This design was run with a modified .lib file in place of the original IHP SG13G2 PDK's. Gate delays, capacitances and power were changed (see the excerpt below), so these are not the results of the original IHP SG13G2. The PDK's .lef, .gds and wire RC files are unchanged.

===== src/rtl/aes_pkg.sv =====
// Shared AES definitions: wipe-controller state encoding and default slot count.
package aes_pkg;

  // Number of register slots cleared by one wipe operation unless overridden.
  localparam int unsigned NumWipeSlotsDefault = 8;

  // Sparse encoding: every pair of legal states differs in at least 3 bits,
  // so a single upset cannot turn one legal state into another.
  typedef enum logic [4:0] {
    AES_WIPE_IDLE   = 5'b00000,
    AES_WIPE_RESEED = 5'b00111,
    AES_WIPE_WIPE   = 5'b11001,
    AES_WIPE_DONE   = 5'b11110
  } aes_wipe_state_e;

endpackage


===== src/rtl/aes_sec_wipe_ctrl.sv =====
// Secure wipe controller: optionally reseeds the clearing PRNG, then overwrites
// NumSlots register slots with fresh PRNG shares, one slot per PRNG ack.
module aes_sec_wipe_ctrl
  import aes_pkg::*;
#(
  parameter int unsigned Width     = 64,
  parameter int unsigned NumShares = 2,
  parameter int unsigned NumSlots  = NumWipeSlotsDefault
) (
  input  logic                                 clk_i,
  input  logic                                 rst_i,
  input  logic                                 wipe_req_i,
  input  logic                                 wipe_reseed_i,
  output logic                                 wipe_ack_o,
  input  logic                                 abort_i,
  output logic                                 busy_o,
  output logic                                 prng_data_req_o,
  input  logic                                 prng_data_ack_i,
  input  logic [NumShares-1:0][Width-1:0]      prng_data_i,
  output logic                                 prng_reseed_req_o,
  input  logic                                 prng_reseed_ack_i,
  output logic [NumSlots-1:0]                  wr_en_o,
  output logic [NumShares-1:0][Width-1:0]      wr_data_o
);

  localparam int unsigned CntW = $clog2(NumSlots);
  localparam logic [CntW-1:0] LastSlot = CntW'(NumSlots - 1);

  aes_wipe_state_e                 r_state;
  aes_wipe_state_e                 w_state_nxt;
  logic [CntW-1:0]                 r_cnt;
  logic [CntW-1:0]                 w_cnt_nxt;
  logic [NumSlots-1:0]             r_wr_en;
  logic [NumSlots-1:0]             w_wr_en_nxt;
  logic [NumShares-1:0][Width-1:0] r_wr_data;
  logic [NumShares-1:0][Width-1:0] w_wr_data_nxt;
  logic                            r_wipe_ack;
  logic                            w_wipe_ack_nxt;
  logic [NumSlots-1:0]             w_onehot;

  assign w_onehot = {{(NumSlots-1){1'b0}}, 1'b1} << r_cnt;

  // Next-state, counter and write-strobe logic; an undefined state falls back to IDLE.
  always_comb begin
    w_state_nxt    = r_state;
    w_cnt_nxt      = r_cnt;
    w_wr_en_nxt    = {NumSlots{1'b0}};
    w_wr_data_nxt  = r_wr_data;
    w_wipe_ack_nxt = 1'b0;
    case (r_state)
      AES_WIPE_IDLE: begin
        if (wipe_req_i && !abort_i) begin
          w_cnt_nxt   = {CntW{1'b0}};
          w_state_nxt = wipe_reseed_i ? AES_WIPE_RESEED : AES_WIPE_WIPE;
        end else begin
          w_state_nxt = AES_WIPE_IDLE;
        end
      end
      AES_WIPE_RESEED: begin
        if (abort_i) begin
          w_state_nxt = AES_WIPE_IDLE;
        end else if (prng_reseed_ack_i) begin
          w_state_nxt = AES_WIPE_WIPE;
        end else begin
          w_state_nxt = AES_WIPE_RESEED;
        end
      end
      AES_WIPE_WIPE: begin
        if (prng_data_ack_i) begin
          // An accepted PRNG word is always written, even when aborting.
          w_wr_en_nxt   = w_onehot;
          w_wr_data_nxt = prng_data_i;
          if (r_cnt == LastSlot) begin
            // Counter is left at the last slot rather than wrapping.
            if (abort_i) begin
              w_state_nxt = AES_WIPE_IDLE;
            end else begin
              w_state_nxt    = AES_WIPE_DONE;
              w_wipe_ack_nxt = 1'b1;
            end
          end else begin
            w_cnt_nxt   = r_cnt + CntW'(1);
            w_state_nxt = abort_i ? AES_WIPE_IDLE : AES_WIPE_WIPE;
          end
        end else if (abort_i) begin
          w_state_nxt = AES_WIPE_IDLE;
        end else begin
          w_state_nxt = AES_WIPE_WIPE;
        end
      end
      AES_WIPE_DONE: begin
        w_state_nxt = AES_WIPE_IDLE;
      end
      default: begin
        w_state_nxt = AES_WIPE_IDLE;
        w_cnt_nxt   = {CntW{1'b0}};
      end
    endcase
  end

  // State, counter and registered write/ack outputs with synchronous reset.
  always_ff @(posedge clk_i) begin
    if (rst_i) begin
      r_state    <= AES_WIPE_IDLE;
      r_cnt      <= {CntW{1'b0}};
      r_wr_en    <= {NumSlots{1'b0}};
      r_wr_data  <= '0;
      r_wipe_ack <= 1'b0;
    end else begin
      r_state    <= w_state_nxt;
      r_cnt      <= w_cnt_nxt;
      r_wr_en    <= w_wr_en_nxt;
      r_wr_data  <= w_wr_data_nxt;
      r_wipe_ack <= w_wipe_ack_nxt;
    end
  end

  // Requests decode only from exact legal state codes, so an illegal state
  // raises neither request and the two can never be high together.
  assign prng_reseed_req_o = (r_state == AES_WIPE_RESEED);
  assign prng_data_req_o   = (r_state == AES_WIPE_WIPE);
  assign busy_o            = (r_state != AES_WIPE_IDLE);
  assign wipe_ack_o        = r_wipe_ack;
  assign wr_en_o           = r_wr_en;
  assign wr_data_o         = r_wr_data;

endmodule


===== config.mk =====
export PLATFORM = ihp-sg13g2
export DESIGN_NAME = aes_sec_wipe_ctrl
export DESIGN_NICKNAME = d
export VERILOG_FILES = /design/src/rtl/aes_pkg.sv /design/src/rtl/aes_sec_wipe_ctrl.sv
export SDC_FILE = /design/constraint.sdc
export NUM_CORES = 1
export LEC_CHECK = 0
export BUFFER_PORTS_ARGS = -buffer_cell sg13g2_buf_2
export CORE_ASPECT_RATIO = 1.25
export CORE_MARGIN = 24
export CORE_UTILIZATION = 45
export CTS_BUF_LIST = sg13g2_buf_4 sg13g2_buf_8
export DETAILED_ROUTE_END_ITERATION = 8
export HOLD_SLACK_MARGIN = 0.1
export LIB_FILES = /design/modified/sg13g2_stdcell_typ_1p20V_25C.lib
export PLACE_DENSITY = 0.79
export SETUP_SLACK_MARGIN = 0.15
export SYNTH_ARGS = -nofsm -noshare
export SYNTH_HDL_FRONTEND = slang
export SYNTH_SLANG_ARGS = --single-unit

===== constraint.sdc =====
create_clock -name clk_i -period 2 [get_ports clk_i]
set_clock_uncertainty 0.2 [all_clocks]
set_input_delay 0.1 -clock clk_i [delete_from_list [all_inputs] [get_ports clk_i]]
set_output_delay 0.1 -clock clk_i [all_outputs]
set_load 0.005 [all_outputs]

===== ihp-sg13g2_excerpts/config.mk =====
# From ihp-sg13g2/config.mk (excerpt)
# A value set with ?= is a default, which the design's own settings replace.
export DONT_USE_CELLS += \
sg13g2_lgcp_1 \
sg13g2_sighold \
sg13g2_slgcp_1 \
sg13g2_dfrbp_2
export IO_PLACER_V ?= Metal2
export IO_PLACER_H ?= Metal3
export CORE_MARGIN ?= 17.5
export PLACE_DENSITY ?= 0.65
export MIN_ROUTING_LAYER    ?= Metal2
export MAX_ROUTING_LAYER    ?= Metal5

===== ihp-sg13g2_excerpts/tech.lef =====
# From ihp-sg13g2/lef/sg13g2_tech.lef (excerpt)
LAYER Metal1
  TYPE ROUTING ;
  DIRECTION HORIZONTAL ;
  PITCH 0.42 ;
  WIDTH 0.16 ;
END Metal1
LAYER Metal2
  TYPE ROUTING ;
  DIRECTION VERTICAL ;
  PITCH 0.48 ;
  WIDTH 0.20 ;
END Metal2
LAYER Metal3
  TYPE ROUTING ;
  DIRECTION HORIZONTAL ;
  PITCH 0.42 ;
  WIDTH 0.20 ;
END Metal3
LAYER Metal4
  TYPE ROUTING ;
  DIRECTION VERTICAL ;
  PITCH 0.48 ;
  WIDTH 0.20 ;
END Metal4
LAYER Metal5
  TYPE ROUTING ;
  DIRECTION HORIZONTAL ;
  PITCH 0.42 ;
  WIDTH 0.20 ;
END Metal5
# From ihp-sg13g2/lef/sg13g2_stdcell.lef (excerpt)
SITE CoreSite
  CLASS CORE ;
  SIZE 0.48 BY 3.78 ;
END CoreSite

===== ihp-sg13g2_excerpts/setRC.tcl =====
# From ihp-sg13g2/setRC.tcl (excerpt)
# Resistance in kohm and capacitance in pF, per um of wire. Final timing uses extracted values instead.
set_layer_rc -layer Metal2 -resistance 2.53519E-03 -capacitance 1.69121E-04
set_layer_rc -layer Metal3 -resistance 1.54329E-03 -capacitance 1.82832E-04
set_layer_rc -layer Metal4 -resistance 6.31424E-04 -capacitance 1.66454E-04
set_layer_rc -layer Metal5 -resistance 6.84051E-04 -capacitance 8.57431E-05
set_wire_rc -signal -resistance 2.07259E-03 -capacitance 1.73072E-04
set_wire_rc -clock -resistance 2.48603E-03 -capacitance 1.44812E-04

===== ihp-sg13g2_excerpts/modified/cells.lib =====
/* Modified .lib (not the original IHP SG13G2 values) */
/* An excerpt, not the whole library; the values are the modified ones that the flow read. Cells:
   for some kinds of gate, the type with the most total area after synthesis of run 1. Some cells of
   the worst setup path after layout of run 1 are included. Delay tables are given for some arcs of
   that path, cut to the rows and columns near its slews and loads. Further tables are examples,
   with their first few index points only. Other cells, attributes and tables are omitted. */
/* /design/modified/sg13g2_stdcell_typ_1p20V_25C.lib (modified) */
library (sg13g2_stdcell_typ_1p20V_25C) {
  delay_model : table_lookup;
  capacitive_load_unit (1,pf);
  leakage_power_unit : "1pW";
  time_unit : "1ns";
  voltage_unit : "1V";
  input_threshold_pct_fall : 50;
  input_threshold_pct_rise : 50;
  nom_voltage : 1.2;
  output_threshold_pct_fall : 50;
  output_threshold_pct_rise : 50;
  slew_lower_threshold_pct_fall : 20;
  slew_lower_threshold_pct_rise : 20;
  slew_upper_threshold_pct_fall : 80;
  slew_upper_threshold_pct_rise : 80;
  power_lut_template (POWER_7x7ds1) {
    variable_1 : input_transition_time;
    variable_2 : total_output_net_capacitance;
  }
  lu_table_template (TIMING_DELAY_7x7ds1) {
    variable_1 : input_net_transition;
    variable_2 : total_output_net_capacitance;
  }
  power_lut_template (passive_POWER_7x1ds1) {
    variable_1 : input_transition_time;
  }
  cell (sg13g2_a21oi_1) {
    area : 9.072;
    cell_leakage_power : 76.6996;
    pin (Y) {
      direction : "output";
      function : "!((A1*A2)+B1)";
      timing () {
        related_pin : "A1";
        timing_sense : negative_unate;
        timing_type : combinational;
        cell_rise (TIMING_DELAY_7x7ds1) {
          index_1 ("0.0186, 0.0966");
          index_2 ("0.001, 0.0234");
          values ( \
            "0.0492557, 0.187638", \
            "0.0762802, 0.22172" \
          );
        }
      }
      internal_power () {
        related_pin : "B1";
        rise_power (POWER_7x7ds1) {
          index_1 ("0.0186, 0.0966");
          index_2 ("0.001, 0.0234, 0.039");
          values ( \
            "0.00189611, 0.00227442, 0.00223953", \
            "0.00184585, 0.00206401, 0.00210462" \
          );
        }
      }
    }
    pin (A1) {
      direction : "input";
      capacitance : 0.00415921;
      rise_capacitance : 0.00412057;
      fall_capacitance : 0.00419785;
    }
    pin (A2) {
      direction : "input";
      capacitance : 0.0042083;
      rise_capacitance : 0.00427223;
      fall_capacitance : 0.00414436;
    }
    pin (B1) {
      direction : "input";
      capacitance : 0.00397204;
      rise_capacitance : 0.00406934;
      fall_capacitance : 0.00387475;
    }
  }
  cell (sg13g2_and2_1) {
    area : 9.072;
    cell_leakage_power : 100.455;
    pin (X) {
      direction : "output";
      function : "(A*B)";
      timing () {
        related_pin : "A";
        timing_sense : positive_unate;
        timing_type : combinational;
        cell_rise (TIMING_DELAY_7x7ds1) {
          index_1 ("0.0186, 0.0966, 0.174");
          index_2 ("0.001, 0.0234");
          values ( \
            "0.0914905, 0.186413", \
            "0.135912, 0.232178", \
            "0.165063, 0.262469" \
          );
        }
      }
    }
    pin (A) {
      direction : "input";
      capacitance : 0.00320363;
      rise_capacitance : 0.00320591;
      fall_capacitance : 0.00320133;
    }
    pin (B) {
      direction : "input";
      capacitance : 0.00319551;
      rise_capacitance : 0.00326277;
      fall_capacitance : 0.00312825;
    }
  }
  cell (sg13g2_buf_2) {
    area : 9.072;
    cell_leakage_power : 112.558;
    pin (X) {
      direction : "output";
      function : "A";
      timing () {
        related_pin : "A";
        timing_sense : positive_unate;
        timing_type : combinational;
        cell_fall (TIMING_DELAY_7x7ds1) {
          index_1 ("0.0966, 0.174, 0.3294, 0.6408");
          index_2 ("0.001, 0.0468");
          values ( \
            "0.132367, 0.217803", \
            "0.164808, 0.252834", \
            "0.210574, 0.305071", \
            "0.272502, 0.378833" \
          );
        }
      }
    }
    pin (A) {
      direction : "input";
      capacitance : 0.00369316;
      rise_capacitance : 0.00375483;
      fall_capacitance : 0.00363148;
    }
  }
  cell (sg13g2_buf_8) {
    area : 23.5872;
    pin (X) {
      direction : "output";
      function : "A";
      timing () {
        related_pin : "A";
        timing_sense : positive_unate;
        timing_type : combinational;
        cell_rise (TIMING_DELAY_7x7ds1) {
          index_1 ("0.174, 0.3294");
          index_2 ("0.001, 0.1872");
          values ( \
            "0.160855, 0.264188", \
            "0.209228, 0.31863" \
          );
        }
      }
    }
    pin (A) {
      direction : "input";
      capacitance : 0.0120777;
      rise_capacitance : 0.0122795;
      fall_capacitance : 0.011876;
    }
  }
  cell (sg13g2_dfrbpq_1) {
    area : 48.9888;
    cell_leakage_power : 459.464;
    pin (Q) {
      direction : "output";
      function : "IQ";
    }
    pin (CLK) {
      direction : "input";
      capacitance : 0.00274198;
      rise_capacitance : 0.00293966;
      fall_capacitance : 0.00251136;
      internal_power () {
        rise_power (passive_POWER_7x1ds1) {
          index_1 ("0.0186, 0.0966");
          values ( \
            "0.0101631, 0.00980766" \
          );
        }
      }
    }
    pin (D) {
      direction : "input";
      capacitance : 0.00140542;
      rise_capacitance : 0.00139543;
      fall_capacitance : 0.00141542;
    }
    pin (RESET_B) {
      direction : "input";
      capacitance : 0.00503579;
      rise_capacitance : 0.00504562;
      fall_capacitance : 0.0050276;
    }
    ff (IQ,IQN) {
      clear : "RESET_B'";
      clocked_on : "CLK";
      next_state : "D";
    }
  }
  cell (sg13g2_dfrbpq_2) {
    area : 50.8032;
    pin (Q) {
      direction : "output";
      function : "IQ";
      timing () {
        related_pin : "CLK";
        timing_sense : non_unate;
        timing_type : rising_edge;
        cell_fall (TIMING_DELAY_7x7ds1) {
          index_1 ("0.0186, 0.0966");
          index_2 ("0.001, 0.0468, 0.078");
          values ( \
            "0.228511, 0.313962, 0.361992", \
            "0.279991, 0.365343, 0.413426" \
          );
        }
      }
    }
    pin (CLK) {
      direction : "input";
      capacitance : 0.00275127;
      rise_capacitance : 0.00294928;
      fall_capacitance : 0.00252025;
    }
    pin (D) {
      direction : "input";
      capacitance : 0.00140905;
      rise_capacitance : 0.0013992;
      fall_capacitance : 0.00141891;
    }
    pin (RESET_B) {
      direction : "input";
      capacitance : 0.00507941;
      rise_capacitance : 0.00508967;
      fall_capacitance : 0.00507087;
    }
    ff (IQ,IQN) {
      clear : "RESET_B'";
      clocked_on : "CLK";
      next_state : "D";
    }
  }
  cell (sg13g2_inv_1) {
    area : 5.4432;
    cell_leakage_power : 40.322;
    pin (Y) {
      direction : "output";
      function : "!(A)";
      timing () {
        related_pin : "A";
        timing_sense : negative_unate;
        timing_type : combinational;
        cell_rise (TIMING_DELAY_7x7ds1) {
          index_1 ("0.0186, 0.0966, 0.174");
          index_2 ("0.001, 0.0234");
          values ( \
            "0.0205647, 0.0848969", \
            "0.0398334, 0.127379", \
            "0.0494593, 0.16103" \
          );
        }
      }
    }
    pin (A) {
      direction : "input";
      capacitance : 0.00358431;
      rise_capacitance : 0.003649;
      fall_capacitance : 0.00351964;
    }
  }
  cell (sg13g2_nand2_1) {
    area : 7.2576;
    cell_leakage_power : 50.3723;
    pin (Y) {
      direction : "output";
      function : "!(A*B)";
      internal_power () {
        related_pin : "B";
        rise_power (POWER_7x7ds1) {
          index_1 ("0.0186, 0.0966");
          index_2 ("0.001, 0.0234");
          values ( \
            "0.00270459, 0.00290915", \
            "0.00249308, 0.00272041" \
          );
        }
      }
    }
    pin (A) {
      direction : "input";
      capacitance : 0.0040403;
      rise_capacitance : 0.0040987;
      fall_capacitance : 0.00398191;
    }
    pin (B) {
      direction : "input";
      capacitance : 0.00416937;
      rise_capacitance : 0.00433444;
      fall_capacitance : 0.00400428;
    }
  }
  cell (sg13g2_nand3b_1) {
    area : 12.7008;
    pin (Y) {
      direction : "output";
      function : "!(!A_N*B*C)";
      timing () {
        related_pin : "B";
        timing_sense : negative_unate;
        timing_type : combinational;
        cell_fall (TIMING_DELAY_7x7ds1) {
          index_1 ("0.0186, 0.0966");
          index_2 ("0.001, 0.0234");
          values ( \
            "0.0865965, 0.296327", \
            "0.124783, 0.347946" \
          );
        }
      }
    }
    pin (A_N) {
      direction : "input";
      capacitance : 0.00311158;
      rise_capacitance : 0.00315353;
      fall_capacitance : 0.00306963;
    }
    pin (B) {
      direction : "input";
      capacitance : 0.00416233;
      rise_capacitance : 0.00431031;
      fall_capacitance : 0.00401433;
    }
    pin (C) {
      direction : "input";
      capacitance : 0.00418578;
      rise_capacitance : 0.00435561;
      fall_capacitance : 0.00401594;
    }
  }
  cell (sg13g2_nor3_2) {
    area : 16.3296;
    pin (Y) {
      direction : "output";
      function : "!(A+B+C)";
      timing () {
        related_pin : "C";
        timing_sense : negative_unate;
        timing_type : combinational;
        cell_rise (TIMING_DELAY_7x7ds1) {
          index_1 ("0.0966, 0.174, 0.3294");
          index_2 ("0.001, 0.0468");
          values ( \
            "0.0994242, 0.40446", \
            "0.119821, 0.448231", \
            "0.147845, 0.533115" \
          );
        }
      }
    }
    pin (A) {
      direction : "input";
      capacitance : 0.00812116;
      rise_capacitance : 0.00802841;
      fall_capacitance : 0.00821391;
    }
    pin (B) {
      direction : "input";
      capacitance : 0.00811004;
      rise_capacitance : 0.00810771;
      fall_capacitance : 0.00811235;
    }
    pin (C) {
      direction : "input";
      capacitance : 0.00785631;
      rise_capacitance : 0.00809784;
      fall_capacitance : 0.00761476;
    }
  }
  cell (sg13g2_nor4_1) {
    area : 10.8864;
    cell_leakage_power : 63.8476;
    pin (Y) {
      direction : "output";
      function : "!(A+B+C+D)";
    }
    pin (A) {
      direction : "input";
      capacitance : 0.00421132;
      rise_capacitance : 0.00416288;
      fall_capacitance : 0.00425974;
    }
    pin (B) {
      direction : "input";
      capacitance : 0.00423423;
      rise_capacitance : 0.00422136;
      fall_capacitance : 0.00424709;
    }
    pin (C) {
      direction : "input";
      capacitance : 0.00419099;
      rise_capacitance : 0.0042105;
      fall_capacitance : 0.00417146;
    }
    pin (D) {
      direction : "input";
      capacitance : 0.00399395;
      rise_capacitance : 0.00412349;
      fall_capacitance : 0.00386443;
    }
  }
  cell (sg13g2_o21ai_1) {
    area : 9.072;
    cell_leakage_power : 106.378;
    pin (Y) {
      direction : "output";
      function : "!((A1+A2)*B1)";
      timing () {
        related_pin : "A1";
        timing_sense : negative_unate;
        timing_type : combinational;
        cell_rise (TIMING_DELAY_7x7ds1) {
          index_1 ("0.0186, 0.0966, 0.174");
          index_2 ("0.001, 0.0234");
          values ( \
            "0.102267, 0.342149", \
            "0.145883, 0.391729", \
            "0.174243, 0.43416" \
          );
        }
      }
    }
    pin (A1) {
      direction : "input";
      capacitance : 0.0034727;
      rise_capacitance : 0.00356811;
      fall_capacitance : 0.00337729;
    }
    pin (A2) {
      direction : "input";
      capacitance : 0.00344082;
      rise_capacitance : 0.00363337;
      fall_capacitance : 0.00324827;
    }
    pin (B1) {
      direction : "input";
      capacitance : 0.00330592;
      rise_capacitance : 0.00339861;
      fall_capacitance : 0.00321323;
    }
  }
  cell (sg13g2_or2_1) {
    area : 9.072;
    cell_leakage_power : 76.9797;
    pin (X) {
      direction : "output";
      function : "(A+B)";
      timing () {
        related_pin : "A";
        timing_sense : positive_unate;
        timing_type : combinational;
        cell_rise (TIMING_DELAY_7x7ds1) {
          index_1 ("0.0186, 0.0966");
          index_2 ("0.001, 0.0234");
          values ( \
            "0.0980781, 0.212873", \
            "0.162743, 0.278449" \
          );
        }
      }
    }
    pin (A) {
      direction : "input";
      capacitance : 0.00281437;
      rise_capacitance : 0.0028036;
      fall_capacitance : 0.00282514;
    }
    pin (B) {
      direction : "input";
      capacitance : 0.00261872;
      rise_capacitance : 0.00267781;
      fall_capacitance : 0.00255961;
    }
  }
  cell (sg13g2_tiehi) {
    area : 7.2576;
    cell_leakage_power : 35.4203;
    pin (L_HI) {
      direction : "output";
      function : "1";
    }
  }
  cell (sg13g2_xor2_1) {
    area : 14.5152;
    cell_leakage_power : 170.032;
    pin (X) {
      direction : "output";
      function : "(A^B)";
      timing () {
        related_pin : "A";
        timing_sense : non_unate;
        timing_type : combinational;
        cell_rise (TIMING_DELAY_7x7ds1) {
          index_1 ("0.0186, 0.0966");
          index_2 ("0.001, 0.0234");
          values ( \
            "0.0857403, 0.278374", \
            "0.127516, 0.3267" \
          );
        }
      }
    }
    pin (A) {
      direction : "input";
      capacitance : 0.00804338;
      rise_capacitance : 0.00813911;
      fall_capacitance : 0.00794763;
    }
    pin (B) {
      direction : "input";
      capacitance : 0.00718985;
      rise_capacitance : 0.00730348;
      fall_capacitance : 0.00707623;
    }
  }
}

# results with the modified .lib
; ---- Use of the excerpt's cells after synthesis of run 1
[synth_cells_by_type]
columns = cell_type, count, total_area_um2
row1 = dfrbpq_1, 143, 7005.4
row2 = nand2_1, 262, 1901.5
row3 = a21oi_1, 132, 1197.5
row4 = buf_2, 23, 208.7
row5 = nand3b_1, 4, 50.8
row6 = nor4_1, 4, 43.5
row7 = or2_1, 4, 36.3
row8 = inv_1, 6, 32.7
row9 = o21ai_1, 3, 27.2
row10 = xor2_1, 1, 14.5
row11 = and2_1, 1, 9.1
row12 = tiehi, 1, 7.3
row13 = other types (13), 45, 408.2
row14 = total, 629, 10942.6

; ---- Cell delays on the worst setup path of the routed design of run 1
; With extracted wires. A load is pins plus wire; the timer also models wire resistance, so a delay can differ from the table's value at that load.
[layout_launch]
path_type = reg2reg
launch_clk_at_ns = 0.4818
[layout_path_arcs]
columns = cell_type, arc, edge_in_out, wire_delay_in_ns, input_transition_ns, fanout, load_cap_pF, arc_delay_ns
row1 = dfrbpq_2, CLK->Q, rise->fall, 0.0000, 0.0360, 2, 0.0111, 0.2587
row2 = nand3b_1, A_N->Y, fall->fall, 0.0001, 0.0418, 2, 0.0128, 0.2433
row3 = buf_2, A->X, fall->fall, 0.0001, 0.1995, 2, 0.0140, 0.1976
row4 = nor2_2, B->Y, fall->rise, 0.0001, 0.0538, 2, 0.0264, 0.1767
row5 = buf_8, A->X, rise->rise, 0.0002, 0.1786, 8, 0.0915, 0.2110
row6 = nand3b_1, B->Y, rise->fall, 0.0004, 0.0842, 1, 0.0076, 0.1837
row7 = buf_2, A->X, fall->fall, 0.0001, 0.1636, 5, 0.0446, 0.2435
row8 = nor3_2, C->Y, fall->rise, 0.0005, 0.1130, 1, 0.0065, 0.1409
[layout_capture]
t_arrival_ns = 2.1390
required_time_ns = 2.0612
setup_slack_ns = -0.0777

# results with the modified .lib
==> key figures, run 1 <==
Outcome
  – Status: complete, but fails checks
  – Failing checks: fanout limit, setup timing

Layout
  – Share of layout cells above drive strength 1: around half
  – Final core occ: about nine tenths
  – Post-layout nets: between 1000 and 1500
  – Antenna cells: 0
  – Area delta synth->final: 94.1%
  – # fillers: around 530

Floorplan
  – Die width: 187 um
  – Initial core utilization: a little under half
  – Die area: between 40000 and 50000 sq um
  – Row count: 45
  – Core ar.: approximately 24000 sq um
  – TAP cells: 0
  – Die Ht: around 220 um
  – I/O pins: 275

Route
  – Post-route ant nets: 0
  – Iteration count of the initial detailed-routing pass: 6
  – Wire per inst: roughly 36 um
  – DR DRC count: 0
  – Final wirelength: around 48 mm
  – DR vias: a little under 8000
  – Iter 0 DRT Violations: approximately 760
  – DR vias/cell: roughly 5.9

Synthesis
  – Yosys top cell area share: 64.0%
  – Ys flop type: dfrbpq_1
  – Synth Register Bits: 143
  – YS warnings: 1
  – Ranking of synthesized cells by area: dfrbpq_1 64%, nand2_1 17%, a21oi_1 11%, buf_2 1.9%, buf_1 1.4%
  – Cell area after synthesis: 10900 sq um
  – Register area share after synthesis: between 60% and 70%
  – Most common cell in the netlist: nand2_1
  – List of most frequent post-synthesis cells: 262 x nand2_1, 143 x dfrbpq_1, 132 x a21oi_1, 23 x buf_2, 21 x buf_1
  – Cell variety after synth: 25
  – Area leader, netlist: dfrbpq_1
  – Cells after Synth: between 600 and 700
  – Syn Area/Cell: roughly 17 sq um

Worst setup path
  – Setup crit start kind: register
  – WS Path Type: register to register
  – Worst EP arrival: 2.14 ns
  – Critical Path RT: just over 2 ns
  – Critical Path Sink Type: register
  – Crit Path Max Fanout: 8
  – R2R Setup Slk: -0.08 ns

Power and ir drop
  – Pwr per Cell Area: approximately 330 nW/um^2
  – Flop pwr share: just over 50%
  – LEAKAGE: 286 nW
  – Clock share of power: ~43%
  – Worst IR Drop VDD: about 4.7 mV
  – NetSw: around 0.0014 W
  – Logic pwr share: under 10%
  – Pint: about 0.0056 W
  – Switching part of the total: 19.7%

Timing
  – Slew @ Worst Pin: around 0.47 ns
  – Final setup viols: 10
  – Max-fanout violation count: 1
  – Final hold violation count: 0
  – RSZ-0062 raised after global routing: true
  – Final setup margin: -0.0777 ns
  – Fin crit period: 2.08 ns
  – Max Slew Vio Count: 0
  – Worst slew margin: 81.3%
  – Fin crit share: 104%
  – Fin Hold WS: approximately 0.19 ns
  – Fmax: 481 MHz

Clock network
  – CTS tree: built
  – Worst-path clk slew: approximately 0.040 ns
  – # H-tree levels: 5
  – Worst-skew pair later-pin latency: roughly 0.49 ns
  – Root Buffer: buf_8
  – Clock sink count: between 100 and 150
  – CTS Buf Count: 49
  – Clock Path Buffers: 3

Place
  – Final HPWL DP: between 20 and 25 mm
  – # port buffers: approximately 270
  – Gpl congestion: ~0.6

GRT
  – Initial antenna violation count: 0
  – Global route overflow: 0
  – Global-route wire length before repair: ~56 mm
  – Pin count of the biggest net entering global routing: 17
  – Overall Global Routing Usage: between 10% and 20%
  – Vias in the first global route: roughly 6900

Hold path
  – Hold Path Class: input pin to register

Run
  – Max cap viols: 0
cell families (layout without fill, tap and decap cells):
kind of cell / count (synthesis) / in the layout / synth area share [%]
flops: 143 / 143 / 64.0
buf+inv: 52 / 590 / 3.86
other cells: 1 / 143 / 0.0663
compound gates: 142 / 142 / 12.0
xor+xnor: 1 / 1 / 0.133
simple gates: 290 / 290 / 19.9
critical path: stages (launching register included):
cell and delay [ns]:
dfrbpq_2 0.26, nand3b_1 0.24, buf_2 0.20, nor2_2 0.18, buf_8 0.21, nand3b_1 0.18
buf_2 0.24, nor3_2 0.14
metrics by stage:
stage	std cells	cell area [sq um]	total power [W]	setup TNS, ns	setup WS, ns
CTS	1290	19000	0.00682	0	0.0598
finish	1309	21200	0.00700	-0.233	-0.0777
global route	1309	21200	0.00714	-1.45	-0.107
detailed placement	1088	15300	0.00380	-0.439	-0.0856
floorplan	771	12600	0.00368	0	0.0610
global placement	1087	15200	0.00380	0	0.0278
registers in the layout, indices dropped and copies added, names as in the netlist:
| name | flops |
|---|---|
| wr_data_o | 128 |
| r_state | 3 |
| r_cnt | 3 |
| wipe_ack_o | 1 |
| wr_en_o | 8 |
layer usage:
layer	wire (um)	track usage (%)	vias up	share of wire [%]
Metal5	11	0	-	0.023
Metal2	25900	34.1	3818	54
Metal3	16400	15.2	568	34
Metal4	5400	2.00	4	11
Metal1	-	-	3390	-
cell type report:
type / count / area [sq um] / area share (%)
tie cells: 143 / 1040 / 4.89
inverters: 6 / 38.1 / 0.179
clock inverters: 15 / 81.6 / 0.384
multi-input cells: 433 / 4540 / 21.4
flip-flops and latches: 143 / 7010 / 33.0
repair buffers: 520 / 7380 / 34.8
clock buffers: 49 / 1160 / 5.44
timing repair:
| action | CTS | global route |
|---|---|---|
| pin swaps | 6 | 148 |
| setup endpoints to repair | 118 | 133 |
| hold buffers | 134 | 1 |
| resized for setup | 62 | 272 |
| hold endpoints to repair | 141 | 2 |
| setup buffers | 4 | 19 |
final timing paths:
| kind | from | end | depth (start not counted) |
|---|---|---|---|
| max | r_state[2] | wipe_ack_o | 7 |
| min | prng_data_i[5] | wr_data_o[5] | 4 |
| max reg2reg | r_state[2] | wipe_ack_o | 7 |
| min reg2reg | wr_data_o[51] | wr_data_o[51] | 2 |
power groups by stage:
| stage | Sequential [W] | Combinational [W] | Clock, W |
|---|---|---|---|
| 5_1_grt | 0.00356 | 0.000469 | 0.00311 |
| 3_3_place_gp | 0.00360 | 0.000197 | 0 |
| 4_1_cts | 0.00356 | 0.000372 | 0.00289 |
| 3_5_place_dp | 0.00360 | 0.000198 | 0 |
| 6_report | 0.00356 | 0.000450 | 0.00299 |
| 2_1_floorplan | 0.00361 | 0.0000771 | 0 |
cells in the final DEF, fill, tap and decap left out, types with 4 or more instances in the layout:
cell type,Yosys,routed
tiehi,1,143
buf_8,0,69
nand2_1,262,60
nor4_1,4,4
nand2_2,0,202
a21oi_2,0,49
buf_16,0,40
buf_4,2,4
buf_1,21,39
inv_1,6,20
a21oi_1,132,83
buf_2,23,283
dlygate4sd3_1,0,134
nor2_2,1,4
dfrbpq_1,143,140
nand3b_1,4,4
Note: power is estimated with default switching activity, not from simulation.
==> inputs of run 2 (changes only) <==
- CELL_PAD_IN_SITES_DETAIL_PLACEMENT: unset -> 2
- CELL_PAD_IN_SITES_GLOBAL_PLACEMENT: unset -> 2
- CORE_UTILIZATION: 45 -> 28
- CTS_CLUSTER_SIZE: unset -> 4
- PLACE_DENSITY: 0.79 -> unset
- PLACE_DENSITY_LB_ADDON: unset -> 0.1
# results with the modified .lib
==> run 2 against run 1 <==
The run ends with fanout limit unresolved. Design area fell by 4.3%. Non-clock buffer count fell by 2. Combinational power fell by 8.0%. Clock power fell by 2%. Cell count fell by 0.15%. Utilization fell by 36 points. Critical path type unchanged. Largest power group unchanged.
==> key figures, run 2 (same netlist as run 1, synthesis figures left out) <==
Layout
  – Commonest non-fill, non-tap cells in the layout: 289 x buf_2, 143 x tiehi, 140 x nand2_2, 140 x dfrbpq_1, 134 x dlygate4sd3_1
  – Finished layout cell area: approximately 20000 sq um
  – Area delta synth->final: 85.7%
  – Non-Filler Instances: ~1300
  – Antenna cells: 0
  – Share of layout cells above drive strength 1: 43.5%
  – Post-layout nets: 1429
  – Max reg flops: between 100 and 150
  – Most common cell after layout, fill and taps aside: buf_2

Floorplan
  – Die area: 60500 sq um
  – Die width: ~220 um
  – Row count: 57
  – Initial core utilization: between 20% and 30%
  – Die Ht: between 200 and 300 um
  – I/O pins: between 200 and 300
  – TAP cells: 0
  – Core ar.: approximately 38000 sq um

Timing
  – Fin Hold WS: 0.197 ns
  – Max Slew Vio Count: 0
  – Fmax: slightly above 500 MHz
  – Slew @ Worst Pin: approximately 0.33 ns
  – Max-fanout violation count: 1
  – Fin crit period: roughly 2 ns
  – Final setup margin: around 0.022 ns
  – Fin crit share: 98.9%
  – RSZ-0062 raised after global routing: true
  – Final hold violation count: 0
  – Final setup viols: 0
  – Worst slew margin: between 80% and 90%

GRT
  – Global route overflow: 0
  – Pin count of the biggest net entering global routing: 17
  – Initial antenna violation count: 0
  – Global-route wire length before repair: between 50 and 60 mm
  – Overall Global Routing Usage: around 8.5%
  – Vias in the first global route: 7325

Worst setup path
  – Crit Path Max Fanout: 7
  – Setup crit start kind: register
  – Worst reg2reg endpoint: wr_data_o[75]
  – WS Path Type: register to register
  – Critical Path RT: 2.10 ns
  – Worst EP arrival: 2.07 ns
  – RR Startpoint: r_state[2]
  – Critical Path Sink Type: register
  – R2R Setup Slk: between 0.02 and 0.025 ns
  – R2R cell count: 8

Place
  – # port buffers: about 270
  – Gpl congestion: slightly below 0.6
  – Final HPWL DP: between 20 and 30 mm
  – Post-placement cell count: about 1100
  – Area after DPL: approximately 15000 sq um
  – Worst slack at placement: -0.0783 ns

Hold path
  – Worst hold stages: 4
  – Hold Crit Start: prng_data_i[42]
  – Worst Hold End: wr_data_o[42]
  – Hold Path Class: input pin to register

Route
  – DR DRC count: 0
  – Wire per inst: 31.5 um
  – Iteration count of the initial detailed-routing pass: 4
  – DR vias: approximately 6500
  – Iter 0 DRT Violations: between 200 and 250
  – DR vias/cell: between 4 and 5
  – Final wirelength: between 40 and 50 mm
  – Post-route ant nets: 0

Run
  – Max cap viols: 0

Power and ir drop
  – Pwr per Cell Area: 340 nW/um^2
  – Worst IR Drop VDD: ~13 mV
  – Total power: just under 0.007 W
  – LEAKAGE: between 700 and 800 nW

Clock network
  – Worst-skew pair later-pin latency: 0.48 ns
  – CTS tree: built
  – Clock sink count: between 100 and 150
  – Worst-path clk slew: 0.04 ns
  – CTS Buf Count: 49
  – # H-tree levels: 5
  – Clock Path Buffers: 3
  – Root Buffer: buf_8

Outcome
  – Failing checks: fanout limit
  – Status: complete, but fails checks
[run 2: changes by cell type in the layout (fill, tap and decap cells not counted), sizes merged]
cell,delta
buf,-2
[run 2: layout make-up]
class	instances	area, sq um
Clock buffer	49	1160
Clock inverter	15	81.6
Fill cell	2315	17700
Inverter	6	38.1
Multi-Input combinational cell	433	4210
Sequential cell	143	7010
Tie cell	143	1040
Timing Repair Buffer	518	6790
[run 2: how the worst max path moves through the flow]
stage	depth (start not counted)	from	to	slack [ns]
2_1_floorplan	8	r_state[0]	wr_data_o[0]	0.06
3_3_place_gp	6	r_state[2]	wr_data_o[5]	-0.01
3_5_place_dp	6	r_state[2]	wr_data_o[7]	-0.08
4_1_cts	7	r_state[2]	wr_data_o[86]	0.04
5_1_grt	8	r_state[2]	wr_data_o[75]	-0.09
6_report	8	r_state[2]	wr_data_o[75]	0.02
[run 2: repair_timing]
action | 4_1_cts | 5_1_grt
pin swaps | 29 | 33
endpoints found under the hold margin | 138 | 0
setup buffers | 10 | 15
gates resized for setup | 118 | 90
hold buffers | 134 | 0
endpoints found under the setup margin | 136 | 143
[run 2: critical path, cell delays in order (launching register included)]
cell and delay [ns]:
dfrbpq_2 0.25, nand3b_1 0.26, nor2_2 0.20, buf_4 0.24, buf_16 0.15, buf_16 0.12, buf_2 0.13, nand2_1 0.13
a21oi_1 0.11
[run 2: per-layer routing]
metal,wire (um),GRT usage (%),vias to the layer above,share of wire (%)
Metal4,622,0.122,0,1.5
Metal2,23000,21.6,3100,56
Metal1,-,-,3369,-
Metal3,17500,13.1,55,43
Metal5,0,0,-,0
[run 2: per-stage QoR]
stage,utilization (%),TNS [ns]
finish,53.4,0
global route,53.4,-2.27
CTS,51.4,0
detailed placement,40.1,-1.04
global placement,40.1,-0.0485
floorplan,-,0
[run 2: report_power, final]
group          internal, W  switching (W)  total [W]
logic             0.000237       0.000177   0.000414
clock network      0.00182        0.00110    0.00292
registers          0.00356     0.00000297    0.00356
==> inputs of run 3 (changes only) <==
- CORE_UTILIZATION: 28 -> 34
- clock period: 2 -> 2.5 ns (I/O delays scaled with it)
# results with the modified .lib
==> run 3 against run 2 <==
The run still ends with fanout limit unresolved. Hold slack better by 0.020 ns. Global-route usage up 2.9 points. Maximum frequency down 13%. Critical endpoint is now wr_data_o[108]. Non-clock buffer count down 29. Utilization up 4.4 points. Clock-buffer cell count unchanged. Design area down 10%. Wire length up 8.7%. Via count up 3.9%. Highest routed layer unchanged.
==> key figures, run 3 (same netlist as run 1, synthesis figures left out) <==
Clock network
  – # H-tree levels: 5
  – Clock sink count: 143
  – Clock Path Buffers: 3
  – Worst-skew pair later-pin latency: between 0.4 and 0.5 ns
  – CTS Buf Count: 49
  – Root Buffer: buf_8
  – Worst-path clk slew: 0.04 ns
  – CTS tree: built

Timing
  – Fmax: 442 MHz
  – Slew @ Worst Pin: around 0.4 ns
  – Final hold violation count: 0
  – Fin crit share: roughly nine tenths
  – Max-fanout violation count: 1
  – RSZ-0062 raised after global routing: true
  – Setup TNS: 0 ns
  – Max Slew Vio Count: 0
  – Worst slew margin: 84.2%
  – Final setup viols: 0
  – Fin crit period: between 2 and 2.5 ns

Worst setup path
  – Critical Path RT: 2.60 ns
  – Critical Path Sink Type: register
  – Crit Path Max Fanout: 8
  – R2R Setup Slk: 0.24 ns
  – Worst EP arrival: 2.36 ns
  – WS Path Type: register to register
  – R2R cell count: 7
  – End of the critical path: wr_data_o[108]
  – Worst setup path startpoint: r_state[0]
  – RR Startpoint: r_state[0]
  – Setup crit start kind: register
  – Worst reg2reg endpoint: wr_data_o[108]

Layout
  – Antenna cells: 0
  – Commonest non-fill, non-tap cells in the layout: 288 x buf_2, 262 x nand2_1, 143 x dfrbpq_1, 143 x tiehi, 137 x dlygate4sd3_1
  – Most common cell after layout, fill and taps aside: buf_2
  – Post-layout nets: 1400
  – Area delta synth->final: 66.4%
  – Share of layout cells above drive strength 1: between 20% and 30%
  – Final core occ: around 58%
  – Max reg flops: between 100 and 150
  – Finished layout cell area: about 18000 sq um

Floorplan
  – I/O pins: roughly 280
  – Core ar.: between 30000 and 40000 sq um
  – TAP cells: 0
  – Die width: 208 um
  – Die Ht: approximately 250 um
  – Die area: just over 50000 sq um
  – Initial core utilization: 34.7%
  – Row count: 52

Route
  – Post-route ant nets: 0
  – DR vias/cell: 5.30
  – Wire per inst: 35.0 um
  – DR DRC count: 0
  – DR vias: 6777
  – Iteration count of the initial detailed-routing pass: 4
  – Iter 0 DRT Violations: 303
  – Final wirelength: roughly 45 mm

Place
  – Gpl congestion: around 0.57
  – # port buffers: about 270
  – Area after DPL: ~15000 sq um
  – Final HPWL DP: around 28 mm

Power and ir drop
  – LEAKAGE: ~600 nW
  – Pwr per Cell Area: 305 nW/um^2
  – Worst IR Drop VDD: roughly 6 mV

GRT
  – Global-route wire length before repair: 64.2 mm
  – Pin count of the biggest net entering global routing: 17
  – Global route overflow: 0
  – Initial antenna violation count: 0
  – Overall Global Routing Usage: between 10% and 20%
  – Vias in the first global route: 7462

Hold path
  – Hold Path Class: input pin to register

Outcome
  – Status: complete, but fails checks
  – Failing checks: fanout limit

Run
  – Max cap viols: 0
run 3: cell types whose count changed in the layout (fill, tap and decap cells not counted), sizes merged:
cell,previous run,this run
buf,433,401
dlygate4sd3,134,137
run 3: how the worst min path moves through the flow:
stage	from	to	cells past startpoint
6_report	prng_data_i[92]	wr_data_o[92]	4
5_1_grt	prng_data_i[92]	wr_data_o[92]	4
4_1_cts	prng_data_i[120]	wr_data_o[120]	4
3_5_place_dp	prng_data_i[26]	wr_data_o[26]	3
3_3_place_gp	prng_data_i[18]	wr_data_o[18]	3
2_1_floorplan	abort_i	wipe_ack_o	1
run 3: stage by stage:
step / hold slack (ns) / worst slack, ns / power, W / cells
final: 0.217 / 0.239 / 0.00555 / 1278
after global routing: 0.188 / 0.0838 / 0.00569 / 1278
after CTS: 0.174 / 0.225 / 0.00550 / 1278
after floorplan: 0.00973 / 0.463 / 0.00294 / 771
after detailed placement: 0.179 / 0.164 / 0.00304 / 1075
after global placement: 0.170 / 0.219 / 0.00304 / 1075
run 3: power breakdown:
part           internal [W]  switching, W
registers           0.00285    0.00000237
clock network       0.00146      0.000921
logic              0.000183      0.000140
run 3: area by class of cell:
class                      instances  area (sq um)
fill                            1890         13300
sequential                       143          7010
timing repair buffer             489          5380
multi-input combinational        433          3520
clock buffer                      49          1160
tie                              143          1040
clock inverter                    15          81.6
inverter                           6          32.7
run 3: repair_timing:
| item | CTS | global route |
|---|---|---|
| pin swaps | 0 | 2 |
| hold buffers | 138 | 0 |
| endpoints found under the hold margin | 141 | 0 |
| setup buffers | 1 | 1 |
| resized for setup | 0 | 15 |
| setup endpoints to repair | 20 | 51 |
run 3: critical path, stage by stage (launching register included):
cell,delay [ns]
dfrbpq_1,0.28
nand3b_1,0.32
nor2_2,0.26
buf_8,0.20
buf_2,0.23
buf_1,0.25
nand2_1,0.22
a21oi_1,0.12
run 3: layer usage:
layer   GRT usage [%]  wire length [um]  vias to the layer above
Metal1              -                 -                     3312
Metal2           31.0             25900                     3359
Metal3           15.6             17800                      106
Metal4          0.471              1110                        0
Metal5              0                 0                        -
